===== config.mk =====
export PLATFORM = asap7
export DESIGN_NAME = pipeline_stall_ctrl
export DESIGN_NICKNAME = d
export VERILOG_FILES = /design/src/rtl/pipeline_stall_ctrl.sv
export SDC_FILE = /design/constraint.sdc
export NUM_CORES = 1
export LEC_CHECK = 0
export ABC_AREA = 1
export BUFFER_PORTS_ARGS = -buffer_cell BUFx3_ASAP7_75t_R
export CAP_MARGIN = 20
export CORE_MARGIN = 2
export CORE_UTILIZATION = 50
export CORNER = WC
export CTS_CLUSTER_SIZE = 10
export DETAILED_ROUTE_END_ITERATION = 10
export GPL_TIMING_DRIVEN = 1
export PLACE_DENSITY = 0.72
export REMOVE_ABC_BUFFERS = 1
export SYNTH_ARGS = -nofsm -noshare
export SYNTH_HDL_FRONTEND = slang
export SYNTH_SLANG_ARGS = --single-unit

===== constraint.sdc =====
# times in ps, capacitances in fF
create_clock -name Clk -period 580 [get_ports Clk]
set_input_delay 116 -clock Clk [delete_from_list [all_inputs] [get_ports Clk]]
set_output_delay 116 -clock Clk [all_outputs]
set_load 5 [all_outputs]

===== src/rtl/pipeline_stall_ctrl.sv =====
// Pipeline hold/bubble/flush controller: Moore FSM (RUN/STALL/FLUSH/FREEZE), event counters, sticky hang flag.
// Latency: inputs sampled at an edge affect outputs one cycle later. Mem_Busy freezes everything and preempts branches and stalls.
module pipeline_stall_ctrl #(
    parameter int FLUSH_CYCLES = 1,
    parameter int MAX_WAIT     = 64,
    parameter int CNT_W        = 16
) (
    input  logic             Clk,
    input  logic             Rst_n,
    input  logic             Stall,
    input  logic             Branch_Taken_EX,
    input  logic             Mem_Busy,
    output logic             PC_Write,
    output logic             IFID_Write,
    output logic             IFID_Flush,
    output logic             IDEX_Write,
    output logic             IDEX_Bubble,
    output logic             EXMEM_Write,
    output logic [CNT_W-1:0] Stall_Cnt,
    output logic [CNT_W-1:0] Flush_Cnt,
    output logic [CNT_W-1:0] Freeze_Cnt,
    output logic             Hang_Err
);

    localparam logic [1:0] S_RUN    = 2'd0;
    localparam logic [1:0] S_STALL  = 2'd1;
    localparam logic [1:0] S_FLUSH  = 2'd2;
    localparam logic [1:0] S_FREEZE = 2'd3;

    localparam int               WAIT_W      = $clog2(MAX_WAIT + 1);
    localparam logic [3:0]       FCNT_RELOAD = 4'(FLUSH_CYCLES - 1);
    localparam logic [WAIT_W-1:0] WAIT_MAX   = WAIT_W'(MAX_WAIT);
    localparam logic [WAIT_W-1:0] WAIT_ONE   = WAIT_W'(1);
    localparam logic [CNT_W-1:0] CNT_MAX     = '1;
    localparam logic [CNT_W-1:0] CNT_ONE     = CNT_W'(1);

    logic [1:0]        state_q, state_d;
    logic [3:0]        fcnt_q, fcnt_d;
    logic              flush_pend_q, flush_pend_d;
    logic [CNT_W-1:0]  stall_cnt_q, stall_cnt_d;
    logic [CNT_W-1:0]  flush_cnt_q, flush_cnt_d;
    logic [CNT_W-1:0]  freeze_cnt_q, freeze_cnt_d;
    logic [WAIT_W-1:0] wait_q, wait_d;
    logic              hang_q, hang_d;
    logic              hold_d;

    always_comb begin
        state_d      = state_q;
        fcnt_d       = fcnt_q;
        flush_pend_d = flush_pend_q;
        case (state_q)
            S_RUN, S_STALL: begin
                if (Mem_Busy) begin
                    state_d = S_FREEZE;
                end else if (Branch_Taken_EX) begin
                    state_d = S_FLUSH;
                    fcnt_d  = FCNT_RELOAD;
                end else if (Stall) begin
                    state_d = S_STALL;
                end else begin
                    state_d = S_RUN;
                end
            end
            S_FLUSH: begin
                if (Mem_Busy) begin
                    state_d      = S_FREEZE;
                    flush_pend_d = 1'b1;
                end else if (fcnt_q != 4'd0) begin
                    fcnt_d = fcnt_q - 4'd1;
                end else if (Branch_Taken_EX) begin
                    fcnt_d = FCNT_RELOAD;
                end else if (Stall) begin
                    state_d = S_STALL;
                end else begin
                    state_d = S_RUN;
                end
            end
            default: begin
                // A branch resolving while frozen must not be lost; it is replayed as a flush on release.
                if (Mem_Busy) begin
                    if (Branch_Taken_EX) begin
                        flush_pend_d = 1'b1;
                        fcnt_d       = FCNT_RELOAD;
                    end
                end else if (flush_pend_q || Branch_Taken_EX) begin
                    state_d      = S_FLUSH;
                    flush_pend_d = 1'b0;
                    if (Branch_Taken_EX) fcnt_d = FCNT_RELOAD;
                end else begin
                    state_d = S_RUN;
                end
            end
        endcase
    end

    always_comb begin
        stall_cnt_d  = stall_cnt_q;
        flush_cnt_d  = flush_cnt_q;
        freeze_cnt_d = freeze_cnt_q;
        if (state_q == S_STALL && stall_cnt_q != CNT_MAX)   stall_cnt_d  = stall_cnt_q + CNT_ONE;
        if (state_q == S_FLUSH && flush_cnt_q != CNT_MAX)   flush_cnt_d  = flush_cnt_q + CNT_ONE;
        if (state_q == S_FREEZE && freeze_cnt_q != CNT_MAX) freeze_cnt_d = freeze_cnt_q + CNT_ONE;

        // Wait count tracks the hold cycle being entered, so Hang_Err shows during the MAX_WAIT-th one.
        hold_d = (state_d == S_STALL) || (state_d == S_FREEZE);
        wait_d = '0;
        if (hold_d) wait_d = (wait_q == WAIT_MAX) ? wait_q : wait_q + WAIT_ONE;
        hang_d = hang_q || (hold_d && wait_d == WAIT_MAX);
    end

    always_ff @(posedge Clk or negedge Rst_n) begin
        if (!Rst_n) begin
            state_q      <= S_RUN;
            fcnt_q       <= 4'd0;
            flush_pend_q <= 1'b0;
            stall_cnt_q  <= '0;
            flush_cnt_q  <= '0;
            freeze_cnt_q <= '0;
            wait_q       <= '0;
            hang_q       <= 1'b0;
        end else begin
            state_q      <= state_d;
            fcnt_q       <= fcnt_d;
            flush_pend_q <= flush_pend_d;
            stall_cnt_q  <= stall_cnt_d;
            flush_cnt_q  <= flush_cnt_d;
            freeze_cnt_q <= freeze_cnt_d;
            wait_q       <= wait_d;
            hang_q       <= hang_d;
        end
    end

    always_comb begin
        PC_Write    = 1'b1;
        IFID_Write  = 1'b1;
        IFID_Flush  = 1'b0;
        IDEX_Write  = 1'b1;
        IDEX_Bubble = 1'b0;
        EXMEM_Write = 1'b1;
        case (state_q)
            S_STALL: begin
                PC_Write    = 1'b0;
                IFID_Write  = 1'b0;
                IDEX_Bubble = 1'b1;
            end
            S_FLUSH: begin
                IFID_Flush  = 1'b1;
                IDEX_Bubble = 1'b1;
            end
            S_FREEZE: begin
                PC_Write    = 1'b0;
                IFID_Write  = 1'b0;
                IDEX_Write  = 1'b0;
                EXMEM_Write = 1'b0;
            end
            default: ;
        endcase
    end

    assign Stall_Cnt  = stall_cnt_q;
    assign Flush_Cnt  = flush_cnt_q;
    assign Freeze_Cnt = freeze_cnt_q;
    assign Hang_Err   = hang_q;

endmodule


==> flow_summary.ini, run 1 <==
[outcome]
status = complete, no violations

[placed_design]
dp_hpwl_um = 762
numPortBuffers = 59
dpl-instance-area_um2 = 65.2
post-place-ws_ps = 93.5
place_inst = 586
gp_congestion = 0.538

[sta]
max_slew_margin_pct = 37.6
clock_skew_ps = 8.40
final.period_utilization_pct = 94.4
slew_viol_final = 0
finalSetupViolations = 0
fin_setup_tns_ps = 0
setup_ws_ps = 32.3
grt_setup_unrepaired = no
max_freq_mhz = 1830
hold_viol = 0
tightest_slew_ps = 200
fin_crit_ps = 548

[cts]
cts_buffers = 9
clk_latency_ps = 93
ctsResizeCount = 0
cts_root_buf = BUFx2
cts_tree = built
postCtsHoldBufs = 0
clk_path_buf_depth = 2
clk_pin_slew_ps = 46
cts_setup_buffers = 0
numClockSinks = 63
cts_max_level = 3

[critical_path]
end_kind = primary output
cp.required_ps = 464
critPathLaunchType = flip-flop
crit_arrival_ps = 432
worstSetupPathType = reg -> out
cp_max_fo = 7

[route]
drc_errors = 0
vias = 3479
routed_wl_um = 938
drtIter0Drc = 46
ant_nets = 0
vias_per_cell = 5.81
dr.pass1.iters = 4
routedWlPerCell_um = 1.57

[power_and_ir_drop]
ir_worst_vdd_mv = 3.16
p_int_mw = 0.188
power_frac_comb_pct = 45.0
power_frac_seq_pct = 35.9
clock_power_share_pct = 19.1
p_sw_mw = 0.134
switching_share_pct = 41.4
p_leak_nw = 716
p_per_area_nw_per_um2 = 4850

[synthesis]
syn_avg_cell_area_um2 = 0.141
ys_seq_area_share_pct = 43.0
synth_area_um2 = 55.5
syn_inst = 393
yosys_warnings = 1
ys_ff_latch = 63
yosysUniqueCellTypes = 29

[die]
num_rows = 38
die-area_um2 = 211
boundaryPins = 60
core_area_um2 = 107
die_y_um = 14.5
start_util_pct = 51.6
die_w_um = 14.5

[finish]
fin_area_um2 = 66.5
drive_gt1_share_pct = 32.5
stdcell_count = 599
syn_to_final_growth_pct = 19.9
nNetsFinal = 526
final_util_pct = 61.9
insertedDiodeCount = 0

[global_routing]
overflow = 0
grt_max_degree = 42
grt_pass1_wl_mm = 1.57
grt_pass1_vias = 3287
grt_usage_pct = 5.65

[min_path]
hold_path.class = in -> async

[run]
cap_violations = 0
-- worst max-delay path: stages, from the launching register on --
cell and delay [ps]:
DFFASRHQNx1 127, NOR2x1 61, INVx1 69, NAND2x1 34
BUFx3 43
-- cell usage in the layout (no fill, tap or decap), drive strengths merged --
cell type	count
NAND3	9
AOI21	16
AND2	23
OA21	7
BUF	74
NOR3	2
AO32	1
OAI21	21
DFFASRHQN	63
XOR2	37
AOI22	2
AND4	2
OR4	4
OR3	4
OR2	2
AO21	5
INV	75
TIEHI	63
NOR2	36
AND3	14
AOI211	2
NAND2	61
-- flip-flops by register name (all words and copies together), names as in the netlist --
signal and flops:
Flush_Cnt 16, Hang_Err 1, Stall_Cnt 16, wait_q 7, state_q 2, flush_pend_q 1, Freeze_Cnt 16, fcnt_q 4
-- logic make-up (layout without fill, tap and decap cells) --
logic type | count (synthesis) | in the layout | synth area share (%)
buf+inv | 81 | 149 | 7.23
xor+xnor | 37 | 37 | 10.7
flops | 63 | 63 | 43.0
compound gates | 54 | 54 | 11.2
simple gates | 157 | 157 | 27.7
other cells | 1 | 63 | 0.0788
-- final cells by class --
cell class | instances | area (um^2)
flip-flops and latches | 63 | 23.9
tie cells | 63 | 2.76
fillers | 588 | 41.0
inverters | 75 | 3.48
well taps | 76 | 2.22
multi-input cells | 248 | 27.6
repair buffers | 61 | 5.32
clock buffers | 13 | 1.31
-- Yosys cell counts --
cell type / number / area share, %
AND2x2: 23 / 3.6
AND3x1: 14 / 2.2
AND4x2: 2 / 0.42
AO21x1: 5 / 0.79
AO32x1: 1 / 0.21
AOI211x1: 2 / 0.63
AOI21x1: 16 / 3.4
AOI22x1: 2 / 0.53
BUFx2: 4 / 0.53
BUFx3: 1 / 0.16
BUFx6f: 1 / 0.26
DFFASRHQNx1: 63 / 43
INVx1: 61 / 4.8
INVx2: 14 / 1.5
NAND2x1: 56 / 8.8
NAND2x2: 5 / 1.3
NAND3x1: 7 / 2.0
NAND3x2: 2 / 1.1
NOR2x1: 33 / 5.2
NOR2x2: 3 / 0.79
NOR3x1: 2 / 0.58
OA21x2: 7 / 1.3
OAI21x1: 21 / 4.4
OR2x2: 2 / 0.32
OR3x1: 4 / 0.63
OR4x1: 3 / 0.55
OR4x2: 1 / 0.21
TIEHIx1: 1 / 0.079
XOR2x2: 37 / 11
-- metal layers --
metal	vias up	wire, um	GRT usage, %
M6	0	0	0
M2	1887	359	11.9
M4	48	84	2.49
M7	-	0	0
M5	0	34	2.47
M3	155	458	10.9
M1	1389	-	-
-- power groups by stage --
| stage | Sequential (mW) | Combinational (mW) | Clock, mW |
|---|---|---|---|
| after floorplan | 0.117 | 0.112 | 0 |
| after global placement | 0.118 | 0.146 | 0 |
| after detailed placement | 0.118 | 0.147 | 0 |
| after CTS | 0.116 | 0.147 | 0.0630 |
| after global routing | 0.118 | 0.153 | 0.0671 |
| final | 0.116 | 0.145 | 0.0616 |
-- path summary, 6_finish.rpt --
path	startpoint	to	slack, ps	depth (start not counted)
min in group Clk	Mem_Busy	flush_pend_q$_DFFE_PN0P_	58	2
min reg2reg	Flush_Cnt[15]$_DFFE_PN0P_	Flush_Cnt[15]$_DFFE_PN0P_	78	1
max	state_q[0]$_DFF_PN0_	IDEX_Bubble	32	4
max in group asynchronous	Rst_n	Flush_Cnt[11]$_DFFE_PN0P_	386	2
min	Rst_n	Stall_Cnt[4]$_DFFE_PN0P_	39	1
max reg2reg	Flush_Cnt[1]$_DFFE_PN0P_	Flush_Cnt[5]$_DFFE_PN0P_	89	8
-- metrics by stage --
stage                     power [mW]  hold WS [ps]
final                          0.323          39.3
after detailed placement       0.266          80.5
after global routing           0.338          31.6
after global placement         0.264          79.7
after floorplan                0.229          77.6
after CTS                      0.327          40.2
Power figures use the tool's default switching activity.
==> run 2: changes to the inputs <==
--- a/config.mk
+++ b/config.mk
@@ -9,12 +9,12 @@
 export BUFFER_PORTS_ARGS = -buffer_cell BUFx3_ASAP7_75t_R
 export CAP_MARGIN = 20
 export CORE_MARGIN = 2
-export CORE_UTILIZATION = 50
+export CORE_UTILIZATION = 58
 export CORNER = WC
 export CTS_CLUSTER_SIZE = 10
 export DETAILED_ROUTE_END_ITERATION = 10
 export GPL_TIMING_DRIVEN = 1
-export PLACE_DENSITY = 0.72
+export PLACE_DENSITY = 0.82
 export REMOVE_ABC_BUFFERS = 1
 export SYNTH_ARGS = -nofsm -noshare
 export SYNTH_HDL_FRONTEND = slang
==> run 2 against run 1 <==
  * Utilization up 11 points
  * Wire length up 0.96%
  * Clock-buffer cell count rose by 2
  * Final area rose by 0.37%
  * Combinational power barely moved
  * Sequential cell count did not move
  * Critical path depth rose by 1
  * Total power grew 3.6%
  * Clock power up 17%
  * Non-clock buffer count rose by 1
  * Critical path type unchanged
  * Largest power group unchanged
==> flow_summary.ini, run 2 (synthesized netlist as in run 1, its figures left out) <==
[finish]
syn_to_final_growth_pct = 20.3
nFillCells = 493
stdcell_count = 597
layout_common_cells = DFFASRHQNx1, TIEHIx1, INVx1
insertedDiodeCount = 0
drive_gt1_share_pct = 33.0
nNetsFinal = 527

[route]
drtIter0Drc = 66
ant_nets = 0
vias_per_cell = 5.99
routed_wl_um = 947
routedWlPerCell_um = 1.59
dr.pass1.iters = 4
wl_m4_um = 70
wl_m3_um = 508
drc_errors = 0
wl_m2_um = 338
vias = 3575

[sta]
hold_viol = 0
fin_crit_ps = 540
slew_viol_final = 0
grt_setup_unrepaired = no
max_slew_margin_pct = 24.7
final.period_utilization_pct = 93.1
finalSetupViolations = 0
max_freq_mhz = 1850
fin_setup_tns_ps = 0
tightest_slew_ps = 241
clock_skew_ps = 12.0

[global_routing]
grt_pass1_wl_mm = 1.59
grt_pass1_vias = 3534
grt_max_degree = 53
overflow = 0
grt_usage_pct = 6.26

[placed_design]
gp_congestion = 0.535
place_inst = 581
dp_hpwl_um = 768
numPortBuffers = 59

[cts]
clk_latency_ps = 97
clk_pin_slew_ps = 55
cts_buffers = 9
ctsResizeCount = 0
clk_path_buf_depth = 2
cts_tree = built
postCtsHoldBufs = 0
numClockSinks = 63
cts_setup_buffers = 0
cts_root_buf = BUFx2
cts_max_level = 3

[die]
die_y_um = 13.8
start_util_pct = 60.4
die-area_um2 = 190
die_w_um = 13.8
num_rows = 35
boundaryPins = 60
core_area_um2 = 91.9

[critical_path]
worstSetupPathType = reg -> out
crit_arrival_ps = 424
critPathLaunchType = flip-flop
cp_max_fo = 7
cp.required_ps = 464
end_kind = primary output

[run]
cap_violations = 0

[power_and_ir_drop]
p_leak_nw = 724
p_total_mw = 0.335
clock_power_share_pct = 21.5
p_per_area_nw_per_um2 = 5010
ir_worst_vdd_mv = 2.49
power_frac_comb_pct = 43.8
p_sw_mw = 0.138
power_frac_seq_pct = 34.7
p_int_mw = 0.196
switching_share_pct = 41.2

[min_path]
hold_path.class = in -> async

[outcome]
status = complete, no violations
==> run 2: path summary, 6_finish.rpt <==
kind                                               start                         to  slack (ps)  cells after the start
worst max-delay path                state_q[1]$_DFF_PN0_                IDEX_Bubble          40                      5
worst min-delay path                               Rst_n   Stall_Cnt[4]$_DFFE_PN0P_          49                      1
worst max register to register  Flush_Cnt[1]$_DFFE_PN0P_   Flush_Cnt[3]$_DFFE_PN0P_          80                      8
worst min register to register        Hang_Err$_DFF_PN0_         Hang_Err$_DFF_PN0_          81                      1
max in group asynchronous                          Rst_n  Flush_Cnt[15]$_DFFE_PN0P_         374                      2
min in group Clk                                Mem_Busy   flush_pend_q$_DFFE_PN0P_          54                      2
==> run 2: routing by layer <==
layer | share of wire [%] | track usage (%) | vias to the layer above
M1 | - | - | 1394
M7 | 0 | 0 | -
M2 | 36 | 12.2 | 1961
M5 | 3.1 | 2.10 | 0
M4 | 7.4 | 2.19 | 51
M6 | 0 | 0 | 0
M3 | 54 | 13.8 | 169
==> run 2: power groups by stage <==
stage | Clock (mW) | Sequential, mW | Combinational [mW]
after floorplan | 0 | 0.117 | 0.112
after global placement | 0 | 0.118 | 0.146
after detailed placement | 0 | 0.119 | 0.148
after CTS | 0.0723 | 0.116 | 0.148
after global routing | 0.0766 | 0.118 | 0.154
final | 0.0719 | 0.116 | 0.146
==> run 2: per-stage QoR <==
stage | hold slack [ps] | setup WS, ps | utilization [%] | cell area, um^2
floorplan | 77.6 | 35.8 | - | 57.7
global placement | 80.5 | 95.5 | 70.9 | 65.1
detailed placement | 80.7 | 84.7 | 70.9 | 65.1
CTS | 52.2 | 34.8 | 72.7 | 66.8
global route | 45.6 | 11.3 | 72.7 | 66.8
finish | 48.9 | 39.9 | 72.7 | 66.8
==> run 2: area by class of cell <==
class / count / area [um^2] / share of cell area (%)
Clock buffer: 15 / 1.59 / 2.38
Clock inverter: 1 / 0.0729 / 0.109
Inverter: 75 / 3.48 / 5.22
Multi-Input combinational cell: 248 / 27.6 / 41.3
Sequential cell: 63 / 23.9 / 35.8
Tap cell: 70 / 2.04 / 3.06
Tie cell: 63 / 2.76 / 4.13
Timing Repair Buffer: 62 / 5.39 / 8.08
==> run 2: worst max-delay path, stage by stage, from the launching register on <==
cell         delay [ps]
DFFASRHQNx1         102
INVx2                36
NOR2x1               46
INVx1                73
NAND2x1              26
BUFx3                42
==> run 3: changes to the inputs <==
--- a/config.mk
+++ b/config.mk
@@ -14,7 +14,7 @@
 export CTS_CLUSTER_SIZE = 10
 export DETAILED_ROUTE_END_ITERATION = 10
 export GPL_TIMING_DRIVEN = 1
-export PLACE_DENSITY = 0.82
+export PLACE_DENSITY = 0.85
 export REMOVE_ABC_BUFFERS = 1
 export SYNTH_ARGS = -nofsm -noshare
 export SYNTH_HDL_FRONTEND = slang
==> constraint.sdc (replaced) <==
# times in ps, capacitances in fF
create_clock -name Clk -period 580 [get_ports Clk]
set_input_delay 58 -clock Clk [delete_from_list [all_inputs] [get_ports Clk]]
set_output_delay 58 -clock Clk [all_outputs]
set_load 5 [all_outputs]
==> run 3 against run 2 <==
  * Global-route usage hardly changed
  * Die area stayed put
  * Clock-buffer cell count is 3 lower
  * Clock power is 11% lower
  * Largest power group unchanged
==> flow_summary.ini, run 3 (synthesized netlist as in run 1, its figures left out) <==
[die]
start_util_pct = 60.4
num_rows = 35
die_y_um = 13.8
die-area_um2 = 190
boundaryPins = 60
core_area_um2 = 91.9
die_w_um = 13.8

[sta]
tightest_slew_ps = 242
fin_crit_ps = 492
slew_viol_final = 0
hold_viol = 0
max_freq_mhz = 2030
final.period_utilization_pct = 84.8
fin_setup_tns_ps = 0
setup_ws_ps = 88.3
finalSetupViolations = 0
max_slew_margin_pct = 24.3
clock_skew_ps = 11.7
grt_setup_unrepaired = no

[finish]
syn_to_final_growth_pct = 20.2
layout_common_cells = DFFASRHQNx1, TIEHIx1, INVx1
drive_gt1_share_pct = 33.3
nNetsFinal = 529
insertedDiodeCount = 0

[critical_path]
worstReg2RegStart = Flush_Cnt[1]$_DFFE_PN0P_
worstSetupPathType = reg -> out
path_cells = NOR2x1 > INVx1 > NAND2x1 > BUFx3
end_kind = primary output
crit_arrival_ps = 434
worst-r2r-setup-slack_ps = 100
critPathLaunchType = flip-flop
cp_max_fo = 7
critPathMaxStageDelay_ps = 131
critPathLaunch = state_q[0]$_DFF_PN0_
crit_slowest_cell = DFFASRHQNx1
cp.required_ps = 522

[min_path]
hold_path.class = in -> async

[route]
drc_errors = 0
vias = 3553
routedWlPerCell_um = 1.58
ant_nets = 0
drtIter0Drc = 77
vias_per_cell = 5.93
routed_wl_um = 948
dr.pass1.iters = 4

[global_routing]
grt_busiest_layer = M3
grt_usage_pct = 6.27
grtUsagem4_pct = 2.44
grt_max_degree = 51
grt_pass1_wl_mm = 1.62
grt_pass1_vias = 3493
grt_util_m3_pct = 13.2
overflow = 0
m2_usage_pct = 13.1

[power_and_ir_drop]
p_per_area_nw_per_um2 = 4890
p_total_mw = 0.326
ir_worst_vdd_mv = 2.27
p_leak_nw = 720

[cts]
cts_root_buf = BUFx2
cts_buffers = 9
postCtsHoldBufs = 2
cts_setup_buffers = 0
cts_max_level = 3
cts_tree = built
clk_latency_ps = 98
ctsResizeCount = 0
numClockSinks = 63
clk_path_buf_depth = 2
clk_pin_slew_ps = 57

[run]
cap_violations = 0

[outcome]
status = complete, no violations

[placed_design]
numPortBuffers = 59
post-place-ws_ps = 101
dp_hpwl_um = 766
gp_congestion = 0.536
run 3: per-stage QoR:
step	instance area, um^2	hold WS [ps]	utilization, %	cells
3_3_place_gp	65.1	79.7	70.9	581
3_5_place_dp	65.1	82.6	70.9	581
6_report	66.7	4.88	72.6	599
4_1_cts	66.7	12.4	72.6	599
5_1_grt	66.7	6.67	72.6	599
2_1_floorplan	57.7	29.8	-	449
run 3: cell type report:
cell class / instances / area (um^2)
multi-input cells: 248 / 27.6
fillers: 488 / 25.2
flip-flops and latches: 63 / 23.9
repair buffers: 64 / 5.53
inverters: 75 / 3.48
tie cells: 63 / 2.76
well taps: 70 / 2.04
clock buffers: 12 / 1.11
clock inverters: 4 / 0.335
run 3: final timing paths:
kind | to | cells past startpoint
worst max-delay path | IDEX_Bubble | 4
worst min-delay path | Stall_Cnt[5]$_DFFE_PN0P_ | 2
worst max register to register | Flush_Cnt[1]$_DFFE_PN0P_ | 8
worst min register to register | Flush_Cnt[15]$_DFFE_PN0P_ | 1
max in group asynchronous | wait_q[1]$_DFF_PN0_ | 3
min in group Clk | state_q[1]$_DFF_PN0_ | 2
run 3: power breakdown:
part           total [mW]  switching (mW)  leakage [nW]  internal, mW
sequential          0.116          0.0188           130        0.0970
combinational       0.146          0.0832           568        0.0624
clock              0.0640          0.0376          22.3        0.0263
total               0.326           0.140           720         0.186
run 3: worst max-delay path: cells and delay by family (launching register included):
kind	cells	cell delay, ps
buffers and inverters	2	112
flip-flops	1	131
AND/OR/NAND/NOR	2	95
run 3: layer usage:
metal	vias up	wire length (um)
M1	1398	-
M2	1947	346
M3	167	497
M4	41	82
M5	0	22
M6	0	0
M7	-	0
